[src/rtl/register_file_pkg.sv]
// Shared datapath constants for the CPU register file and its busy scoreboard.
package register_file_pkg;
  localparam int DATA_BUS_WIDTH     = 16;
  localparam int REGFILE_NUM_REGS   = 16;
  localparam int REGFILE_ADDR_WIDTH = $clog2(REGFILE_NUM_REGS);
endpackage

[src/rtl/register_file_scoreboard.sv]
// Per-register busy bits: set by issue, cleared by writeback, issue wins on a tie.
// Updates on the clock edge; no backpressure, every set/clear is accepted.
module reg_scoreboard #(
  parameter int NUM_REGS   = 16,
  parameter int ADDR_WIDTH = $clog2(NUM_REGS),
  parameter int ZERO_REG   = 1
) (
  input  logic                  clk,
  input  logic                  rst,
  input  logic                  i_clr_en,
  input  logic [ADDR_WIDTH-1:0] i_clr_addr,
  input  logic                  i_set_en,
  input  logic [ADDR_WIDTH-1:0] i_set_addr,
  output logic [NUM_REGS-1:0]   o_busy
);
  logic [NUM_REGS-1:0] r_busy;
  logic [NUM_REGS-1:0] w_busy_nxt;

  // Set applied after clear so a new writer supersedes the completing one.
  always_comb begin
    w_busy_nxt = r_busy;
    if (i_clr_en) w_busy_nxt[i_clr_addr] = 1'b0;
    if (i_set_en) w_busy_nxt[i_set_addr] = 1'b1;
    if (ZERO_REG != 0) w_busy_nxt[0] = 1'b0;
  end

  always_ff @(posedge clk or posedge rst) begin
    if (rst) r_busy <= '0;
    else     r_busy <= w_busy_nxt;
  end

  assign o_busy = r_busy;
endmodule

[src/rtl/register_file.sv]
// Register file with 2 async read ports, 1 sync write port, write bypass and busy tracking.
// Write visible to readers same cycle (bypass) or next cycle; no backpressure.
module register_file
  import register_file_pkg::*;
#(
  parameter int DATA_WIDTH = DATA_BUS_WIDTH,
  parameter int NUM_REGS   = REGFILE_NUM_REGS,
  parameter int ADDR_WIDTH = $clog2(NUM_REGS),
  parameter int ZERO_REG   = 1,
  parameter int BYPASS     = 1
) (
  input  logic                  clk,
  input  logic                  rst,
  input  logic [ADDR_WIDTH-1:0] ra_addr,
  output logic [DATA_WIDTH-1:0] ra_data,
  output logic                  ra_busy,
  input  logic [ADDR_WIDTH-1:0] rb_addr,
  output logic [DATA_WIDTH-1:0] rb_data,
  output logic                  rb_busy,
  input  logic                  wr_en,
  input  logic [ADDR_WIDTH-1:0] wr_addr,
  input  logic [DATA_WIDTH-1:0] wr_data,
  input  logic                  issue_en,
  input  logic [ADDR_WIDTH-1:0] issue_addr,
  output logic [NUM_REGS-1:0]   busy_vec
);
  logic [DATA_WIDTH-1:0] r_regs [NUM_REGS];
  logic                  w_wr_live;
  logic                  w_iss_live;
  logic                  w_ra_hit;
  logic                  w_rb_hit;
  logic [NUM_REGS-1:0]   w_busy;

  // Gated by rst so nothing, including the bypass path, leaks through during reset.
  assign w_wr_live  = wr_en && !rst && !((ZERO_REG != 0) && (wr_addr == '0));
  assign w_iss_live = issue_en && !rst && !((ZERO_REG != 0) && (issue_addr == '0));

  always_ff @(posedge clk or posedge rst) begin
    if (rst) begin
      for (int i = 0; i < NUM_REGS; i++) r_regs[i] <= '0;
    end else if (w_wr_live) begin
      r_regs[wr_addr] <= wr_data;
    end
  end

  reg_scoreboard #(
    .NUM_REGS  (NUM_REGS),
    .ADDR_WIDTH(ADDR_WIDTH),
    .ZERO_REG  (ZERO_REG)
  ) u_scoreboard (
    .clk       (clk),
    .rst       (rst),
    .i_clr_en  (w_wr_live),
    .i_clr_addr(wr_addr),
    .i_set_en  (w_iss_live),
    .i_set_addr(issue_addr),
    .o_busy    (w_busy)
  );

  assign w_ra_hit = (BYPASS != 0) && w_wr_live && (wr_addr == ra_addr);
  assign w_rb_hit = (BYPASS != 0) && w_wr_live && (wr_addr == rb_addr);

  always_comb begin
    ra_data = w_ra_hit ? wr_data : r_regs[ra_addr];
    rb_data = w_rb_hit ? wr_data : r_regs[rb_addr];
    if ((ZERO_REG != 0) && (ra_addr == '0)) ra_data = '0;
    if ((ZERO_REG != 0) && (rb_addr == '0)) rb_data = '0;
    ra_busy = w_ra_hit ? 1'b0 : w_busy[ra_addr];
    rb_busy = w_rb_hit ? 1'b0 : w_busy[rb_addr];
  end

  assign busy_vec = w_busy;
endmodule

[config.mk]
export PLATFORM = ihp-sg13g2
export DESIGN_NAME = register_file
export DESIGN_NICKNAME = d
export VERILOG_FILES = /design/src/rtl/register_file_pkg.sv /design/src/rtl/register_file_scoreboard.sv /design/src/rtl/register_file.sv
export SDC_FILE = /design/constraint.sdc
export NUM_CORES = 1
export LEC_CHECK = 0
export ABC_AREA = 1
export BUFFER_PORTS_ARGS = -buffer_cell sg13g2_buf_1
export CAP_MARGIN = 20
export CORE_MARGIN = 20
export CORE_UTILIZATION = 60
export DETAILED_ROUTE_END_ITERATION = 6
export HOLD_SLACK_MARGIN = 0.02
export PLACE_DENSITY = 0.8
export RECOVER_POWER = 50
export SYNTH_ARGS = -nofsm -noshare
export SYNTH_HDL_FRONTEND = slang
export SYNTH_HIERARCHICAL = 1
export SYNTH_SLANG_ARGS = --single-unit
[constraint.sdc]
create_clock -name clk -period 4 [get_ports clk]
set_clock_uncertainty 0.05 [all_clocks]
set_input_delay 0.6 -clock clk [delete_from_list [all_inputs] [get_ports clk]]
set_output_delay 0.6 -clock clk [all_outputs]
set_load 0.03 [all_outputs]
==> results of run 1 <==
[worst min-delay path, cell delays in order (launching register included)]
cell and delay [ns]:
dfrbpq_1 0.17, nand2_1 0.04, o21ai_1 0.04
[Yosys cell counts, drive strengths merged, types with 4 or more instances]
| library cell | count | area (µm²) |
|---|---|---|
| a21oi | 152 | 1440 |
| a22oi | 4 | 43.4 |
| buf | 186 | 2520 |
| dfrbpq | 255 | 12500 |
| inv | 155 | 933 |
| nand2 | 1028 | 7500 |
| nand2b | 14 | 127 |
| nand3 | 100 | 907 |
| nand4 | 4 | 43.5 |
| nor2 | 191 | 1420 |
| nor2b | 57 | 535 |
| nor3 | 10 | 149 |
| o21ai | 264 | 2400 |
| xnor2 | 7 | 102 |
[cell families (layout without fill, tap and decap cells)]
kind of cell,count (synthesis),in the layout,share of synthesized area
XOR/XNOR,8,8,0.00379
flip-flops,255,255,0.408
buffers and inverters,341,546,0.113
AO/OA/AOI/OAI,420,420,0.127
AND/OR/NAND/NOR,1405,1405,0.349
other,1,1,0.000237
[per-stage QoR]
step | util | cells | setup slack (ns) | area [µm²] | total power [µW]
final | 0.641 | 2635 | 0.761 | 32300 | 7550
after global routing | 0.641 | 2635 | 0.618 | 32300 | 7780
after CTS | 0.643 | 2635 | 0.924 | 32300 | 7520
after detailed placement | 0.609 | 2593 | 0.927 | 30700 | 5460
after global placement | 0.609 | 2593 | 0.965 | 30700 | 5410
after floorplan | - | 2430 | 0.741 | 30600 | 5090
[flip-flops by register name, indices dropped and copies added, names as in the netlist]
register	cells
r_regs	240
u_scoreboard/o_busy	15
[layout make-up]
cell class / instances / area (µm²) / area share
Tie cell: 1 / 7.26 / 0.000225
Multi-Input combinational cell: 1833 / 14600 / 0.453
Clock inverter: 1 / 5.44 / 0.000169
Inverter: 155 / 927 / 0.0287
Timing Repair Buffer: 349 / 2540 / 0.0787
Sequential cell: 255 / 12500 / 0.387
Clock buffer: 41 / 1660 / 0.0516
[routing by layer]
layer,share of wire,global-route usage,up-vias
Metal3,0.42,0.207,1132
Metal2,0.47,0.352,8090
Metal5,0.0049,0.000591,-
Metal1,-,-,8203
Metal4,0.11,0.0129,51
[placed cells by master (no fill, tap or decap), types with 4 or more instances in the layout]
| cell type | Yosys | layout |
|---|---|---|
| nand3_1 | 100 | 100 |
| inv_4 | 12 | 11 |
| a22oi_1 | 4 | 4 |
| buf_16 | 3 | 32 |
| inv_1 | 130 | 132 |
| nand2b_1 | 14 | 14 |
| buf_1 | 27 | 345 |
| nor3_1 | 2 | 6 |
| a21oi_2 | 11 | 10 |
| nand4_1 | 4 | 4 |
| inv_2 | 13 | 13 |
| nand2_2 | 10 | 8 |
| nor2_1 | 181 | 183 |
| buf_8 | 30 | 9 |
| nor3_2 | 8 | 4 |
| xnor2_1 | 7 | 7 |
| nor2_2 | 10 | 8 |
| nor2b_1 | 52 | 55 |
| dfrbpq_1 | 255 | 255 |
| nand2_1 | 1018 | 1020 |
| buf_2 | 64 | 4 |
| a21oi_1 | 141 | 142 |
| o21ai_1 | 264 | 264 |
[power breakdown]
group,internal [µW],total [µW],switching [µW]
Combinational,383,1150,768
Clock,1330,2090,760
Sequential,4080,4310,234
[worst min-delay path by stage]
stage	from	end	slack (ns)	cells after the start
finish	r_regs[69]	r_regs[69]	0.24	2
global route	r_regs[29]	r_regs[29]	0.25	2
CTS	r_regs[207]	r_regs[207]	0.24	2
detailed placement	r_regs[207]	r_regs[207]	0.23	2
global placement	r_regs[234]	r_regs[234]	0.23	2
floorplan	r_regs[204]	r_regs[204]	0.22	2
==> impl_metrics.tcl, run 1 <==
set metrics [dict create \
    slew_viol_final 0 \
    setup.worst_path.end "rb_data[5]" \
    die_h_um 266 \
    ys_types 28 \
    drtPass1Iterations 5 \
    nets 2672 \
    postCtsHoldBufs 0 \
    hp-class "reg2reg" \
    clk_pin_slew_ns 0.02 \
    critPathLaunch "rst" \
    fillCellCount 2771 \
    setup_violations 0 \
    dr_wl_metal4_um 8400 \
    area_delta_synth_final_pct 5.30 \
    reg2regPathDepth 2 \
    worst_slew_pin_slew_ns 0.525 \
    clockBufferDepth 3 \
    ys.flop_type "dfrbpq_1" \
    ff2ff_setup_slack_ns 3.44 \
    wl_metal3_um 31800 \
    endpoint_kind "output port" \
    dieArea_um2 70700 \
    viasPerCell 6.63 \
    netlist_area_um2 30600 \
    fin_crit_sh 0.810 \
    crit_arrival_ns 2.59 \
    cts_num_sinks 255 \
    hold_viol 0 \
    final_layout_size_suffix_gt1_frac 0.0383 \
    max_stage_delay_ns 0.33 \
    io_pins 86 \
    drv_fanout 0 \
    r2r-start "r_regs[223]" \
    drcViolationCount 0 \
    tritoncts "done" \
    worstReg2RegEnd "r_regs[223]" \
    cts_buffers 41 \
    fin_crit_ns 3.24 \
    gp_congestion 0.551 \
    ys_seq_elements 255 \
    grt_pass1_vias 15900 \
    grt_start_max_net_pins 9 \
    path_cells "buf_1, inv_1, nand2_1, a21oi_1, nand2b_1, nor2_1, buf_1, buf_1, a21oi_1, nor2b_1, buf_1" \
    criticalPathCategory "in2out" \
    rsz0062_at_grt "false" \
    relSlewSlack 0.790 \
    crit_path_start_kind "input port" \
    finalSetupTns_ns 0 \
    powerDensity_nw_per_um2 234 \
    wl_per_cell_um 28.9 \
    grt.overflow.total 0 \
    syn_inst 2430 \
    antenna_found_initial 0 \
    avgSynthCellArea_um2 12.6 \
    hold_slack_ns 0.237 \
    start_util 0.609 \
    htree_levels 3 \
    rows 59 \
    post-cts-setup-buffers 0 \
    yosysSeqAreaShare 0.408 \
    antenna_cells 0 \
    die_w_um 266 \
    track_usage 0.139 \
    cts_repair_resize_count 0 \
    crit_fanout 8 \
    fmax_mhz 309 \
    fp.coreArea_um2 50300 \
    dp_hpwl_um 59700 \
    cp_slowest_cell "a21oi_1" \
    critical_path_required_ns 3.35 \
    crit_buf_inv 5 \
    vias 17500 \
    syn-num-nets 2466 \
    drtAntennaViolNets 0 \
    ir_drop_v 0.00706 \
    drtIter0Drc 1412 \
    io_buffers 84 \
    cpMostUsedCell "buf_1" \
    taps 0 \
    leakage_uw 1.27 \
    yosys_warnings 4 \
    maxCapViolCount 0 \
    metal2_length_um 35400 \
    cp_num_cells 11 \
    wirelength_um 76000 \
    clkLatencyLatePin_ns 0.30 \
    grt_first_pass_wirelength_um 114000 \
    cp_top_family "buffers and inverters" \
    cts_root_buf "buf_8" \
    outcome "finished clean" \
]
No activity file was read; power rests on OpenSTA's default activity.
==> run 2, diff against run 1 <==
==> constraint.sdc (replaced) <==
create_clock -name clk -period 3.2 [get_ports clk]
set_clock_uncertainty 0.05 [all_clocks]
set_input_delay 0.48 -clock clk [delete_from_list [all_inputs] [get_ports clk]]
set_output_delay 0.48 -clock clk [all_outputs]
set_load 0.03 [all_outputs]
==> run 2 against run 1 <==
Against the previous run:
- die area did not move
- critical path depth shrank 1
- first-iteration DRC count rose by 13%
- count of clock-buffer cells in the layout did not move
- via count grew 1.8%
- critical path type unchanged
- critical endpoint is now rb_data[9]
==> impl_metrics.tcl, run 2 (synthesis gave the netlist of run 1 again) <==
set metrics [dict create \
    tritoncts "done" \
    crit_arrival_ns 2.15 \
    regArea_um2 12500 \
    layout_commonest_cell "nand2_1" \
    hold_slack_ns 0.238 \
    vias 17800 \
    clockBufferDepth 3 \
    cts_num_sinks 255 \
    start_util 0.609 \
    drtAntennaViolNets 0 \
    wl_per_cell_um 29.7 \
    dieArea_um2 70700 \
    taps 0 \
    post-cts-setup-buffers 0 \
    drtPass1Iterations 5 \
    p_switching_uw 2210 \
    p_clk_frac 0.276 \
    drcViolationCount 0 \
    outcome "finished clean" \
    setup_violations 0 \
    viasPerCell 6.70 \
    power_frac_comb 0.154 \
    ir_drop_v 0.0138 \
    cp_slowest_cell "a21oi_1" \
    switching_share 0.234 \
    maxCapViolCount 0 \
    cts_buffers 41 \
    track_usage 0.144 \
    r2r-start "r_regs[198]" \
    antenna_found_initial 0 \
    clk_pin_slew_ns 0.02 \
    nets 2692 \
    crit_fanout 8 \
    drtIter0Drc 1596 \
    fmax_mhz 373 \
    cp_num_cells 10 \
    criticalPathCategory "in2out" \
    max_stage_delay_ns 0.27 \
    fin_crit_ns 2.68 \
    postCtsHoldBufs 0 \
    grt.overflow.total 0 \
    min_from "r_regs[3]" \
    drv_fanout 0 \
    relSlewSlack 0.811 \
    io_buffers 84 \
    critPathLaunch "wr_addr[2]" \
    die_h_um 266 \
    multi_input_area_um2 14600 \
    fillCellCount 2640 \
    cpMostUsedCell "buf_1" \
    p_int_uw 7240 \
    endpoint_kind "output port" \
    worst_slew_pin_slew_ns 0.474 \
    path_cells "buf_1, buf_1, nor2_1, a21oi_1, nand2b_1, nor2_1, buf_2, a21oi_1, nor2b_1, buf_1" \
    clkLatencyLatePin_ns 0.29 \
    top_register "r_regs" \
    final_cell_mix "1,019 x nand2_1, 358 x buf_1, 264 x o21ai_1" \
    grt_first_pass_wirelength_um 117000 \
    p_seq_frac 0.571 \
    crit_path_start_kind "input port" \
    cts_repair_resize_count 0 \
    gp_congestion 0.612 \
    cts_root_buf "buf_8" \
    io_pins 86 \
    htree_levels 3 \
    cp_top_family "buffers and inverters" \
    finalSetupTns_ns 0 \
    fp.coreArea_um2 50300 \
    die_w_um 266 \
    powerDensity_nw_per_um2 292 \
    reg2regPathDepth 2 \
    critical_path_required_ns 2.67 \
    holdPathStages 2 \
    slew_viol_final 0 \
    antenna_cells 0 \
    rows 59 \
    ff2ff_setup_slack_ns 2.64 \
    wirelength_um 78800 \
    area_delta_synth_final_pct 5.83 \
    final_layout_size_suffix_gt1_frac 0.0407 \
    hold_viol 0 \
    grt_pass1_vias 16000 \
    largest_register_ffs 240 \
    rsz0062_at_grt "false" \
    crit_buf_inv 4 \
    dp_hpwl_um 62000 \
    hp-class "reg2reg" \
    grt_start_max_net_pins 9 \
    leakage_uw 1.29 \
    fin_crit_sh 0.838 \
]
## run 2: cell count changes in the layout (fill, tap and decap cells not counted)
cell     change
nor2_2       -1
buf_2        +6
nand2_1      -1
nor2_1       +1
nand2_2      +1
buf_1       +13
buf_4        +1
## run 2: final timing paths
check | endpoint
worst max-delay path | rb_data[9]
worst min-delay path | r_regs[3]
worst max register to register | r_regs[198]
worst min register to register | r_regs[3]
max in group asynchronous | r_regs[168]
min in group asynchronous | u_scoreboard/o_busy[4]
## run 2: area by class of cell
| cell class | instances | share of cell area |
|---|---|---|
| flip-flops and latches | 255 | 0.385 |
| multi-input cells | 1833 | 0.451 |
| tie cells | 1 | 0.000224 |
| inverters | 155 | 0.0286 |
| clock inverters | 1 | 0.000168 |
| repair buffers | 369 | 0.0834 |
| clock buffers | 41 | 0.0513 |
## run 2: power by group through the flow
stage	clock network, µW	registers, µW	logic, µW
finish	2610	5400	1450
global route	2700	5440	1610
CTS	2590	5390	1430
detailed placement	0	5410	1420
global placement	0	5400	1360
floorplan	0	5360	1000
## run 2: worst reg2reg max path: cells and delay by family, from the launching register on
family	cells	stage delay, ns
AOI/OAI and AO/OA	1	0.07
DFF	1	0.20
and+or+nand+nor	1	0.09
## run 2: stage by stage
stage	area (µm²)	utilization	cells	power, µW	worst slack [ns]
CTS	32500	0.646	2655	9410	0.607
global placement	30800	0.613	2613	6770	0.650
finish	32400	0.644	2655	9460	0.519
floorplan	30600	-	2430	6360	0.181
global route	32400	0.644	2655	9750	0.428
detailed placement	30800	0.613	2613	6830	0.608
## run 2: routing by layer
metal	vias to the layer above	global-route usage	wire length, µm
Metal5	-	0	325
Metal4	46	0.0145	9350
Metal3	1283	0.215	33300
Metal2	8188	0.365	35900
Metal1	8272	-	-
==> run 3, diff against run 2 <==
==> constraint.sdc (replaced) <==
create_clock -name clk -period 2.52 [get_ports clk]
set_clock_uncertainty 0.05 [all_clocks]
set_input_delay 0.378 -clock clk [delete_from_list [all_inputs] [get_ports clk]]
set_output_delay 0.378 -clock clk [all_outputs]
set_load 0.03 [all_outputs]
==> run 3 against run 2 <==
Against the previous run:
- die area unchanged
- clock power up 26%
- design area up 0.93%
- register-to-register slack worse by 0.67 ns
- sequential share of layout area down 0.35 points
- final cell count up 0.94%
- global-route usage down 0.65 points
- non-clock buffer count up 25
- worst setup slack worse by 0.33 ns
- combinational power up 26%
- routed wire length down 4.8%
==> impl_metrics.tcl, run 3 (synthesis gave the netlist of run 1 again) <==
set metrics [dict create \
    outcome "finished clean" \
    fin_crit_ns 2.33 \
    io_buffers 84 \
    track_usage 0.138 \
    antenna_cells 0 \
    p_switching_uw 2780 \
    wl_per_cell_um 28.0 \
    power_frac_comb 0.153 \
    hold_viol 0 \
    crit_buf_inv 6 \
    ir_drop_v 0.0101 \
    dieArea_um2 70700 \
    cp_slowest_cell "buf_1" \
    postCtsHoldBufs 0 \
    worst_slew_pin_slew_ns 0.480 \
    relSlewSlack 0.809 \
    max_stage_delay_ns 0.22 \
    die_w_um 266 \
    layout_commonest_cell "nand2_1" \
    switching_share 0.232 \
    drtPass1Iterations 5 \
    grt_first_pass_wirelength_um 114000 \
    htree_levels 3 \
    p_seq_frac 0.571 \
    viasPerCell 6.60 \
    fp.coreArea_um2 50300 \
    cts_root_buf "buf_8" \
    powerDensity_nw_per_um2 366 \
    clk_pin_slew_ns 0.02 \
    post-cts-setup-buffers 0 \
    final_layout_size_suffix_gt1_frac 0.0455 \
    final_cell_mix "1,021 x nand2_1, 368 x buf_1, 264 x o21ai_1" \
    finalSetupTns_ns 0 \
    grt_start_max_net_pins 9 \
    p_int_uw 9210 \
    crit_arrival_ns 1.90 \
    clkLatencyLatePin_ns 0.30 \
    setup_violations 0 \
    drtIter0Drc 1698 \
    cpMostUsedCell "buf_1" \
    clockBufferDepth 3 \
    gp_congestion 0.549 \
    leakage_uw 1.26 \
    crit_fanout 8 \
    criticalPathCategory "in2out" \
    dp_hpwl_um 59000 \
    grt_pass1_vias 16100 \
    largest_register_ffs 240 \
    tritoncts "done" \
    critical_path_required_ns 2.09 \
    slew_viol_final 0 \
    io_pins 86 \
    top_register "r_regs" \
    fmax_mhz 429 \
    drtAntennaViolNets 0 \
    endpoint_kind "output port" \
    taps 0 \
    cts_buffers 41 \
    cp_top_family "buffers and inverters" \
    antenna_found_initial 0 \
    nets 2717 \
    vias 17700 \
    p_clk_frac 0.276 \
    rsz0062_at_grt "false" \
    wirelength_um 75000 \
    crit_path_start_kind "input port" \
    hold_slack_ns 0.237 \
    start_util 0.609 \
    area_delta_synth_final_pct 6.82 \
    cts_num_sinks 255 \
    die_h_um 266 \
    fin_crit_sh 0.924 \
    path_cells "buf_1, inv_1, buf_1, buf_1, buf_1, a21oi_1, o21ai_1, nand2_1, nand3_1, nor2_1, nor2b_1, buf_1" \
    hp-class "reg2reg" \
    cts_repair_resize_count 0 \
    drv_fanout 0 \
    rows 59 \
    drcViolationCount 0 \
    grt.overflow.total 0 \
    maxCapViolCount 0 \
]
run 3: metal layers:
metal / global-route usage / vias up / routed length [µm]
Metal1: - / 8322 / -
Metal2: 0.352 / 8203 / 35500
Metal3: 0.203 / 1139 / 31100
Metal4: 0.0124 / 31 / 8170
Metal5: 0.000197 / - / 272
run 3: final timing paths:
path | from | to | slack, ns | cells past startpoint
worst max-delay path | ra_addr[0] | ra_data[10] | 0.19 | 12
worst min-delay path | r_regs[235] | r_regs[235] | 0.24 | 2
worst max register to register | u_scoreboard/o_busy[6] | u_scoreboard/o_busy[6] | 1.97 | 2
worst min register to register | r_regs[235] | r_regs[235] | 0.24 | 2
max in group asynchronous | rst | r_regs[146] | 0.83 | 7
min in group asynchronous | rst | r_regs[99] | 0.32 | 2
run 3: tightest hold or removal path, delay by kind of cell (launching register included):
kind / cells / cell delay, ns
AO/OA/AOI/OAI: 1 / 0.04
flip-flops: 1 / 0.17
AND/OR/NAND/NOR: 1 / 0.04
run 3: through the flow:
stage	cell area, µm²	std cells	util	total power, µW	worst slack (ns)
2_1_floorplan	30600	2430	-	8070	0.251
3_3_place_gp	31100	2638	0.619	8590	0.202
3_5_place_dp	31100	2638	0.619	8670	0.164
4_1_cts	32800	2680	0.652	11900	0.160
5_1_grt	32700	2680	0.650	12400	0.0329
6_report	32700	2680	0.650	12000	0.190
run 3: layout make-up:
class                           instances  area (µm²)
Sequential cell                       255       12500
Multi-Input combinational cell       1833       14600
Timing Repair Buffer                  394        3000
Clock inverter                          1        5.44
Clock buffer                           41        1660
Inverter                              155         934
Fill cell                            2666       17600
Tie cell                                1        7.26
run 3: power by group through the flow:
stage	Clock [µW]	Combinational [µW]	Sequential (µW)
6_report	3300	1830	6850
5_1_grt	3440	2040	6900
4_1_cts	3290	1810	6840
3_5_place_dp	0	1790	6880
3_3_place_gp	0	1730	6860
2_1_floorplan	0	1280	6800
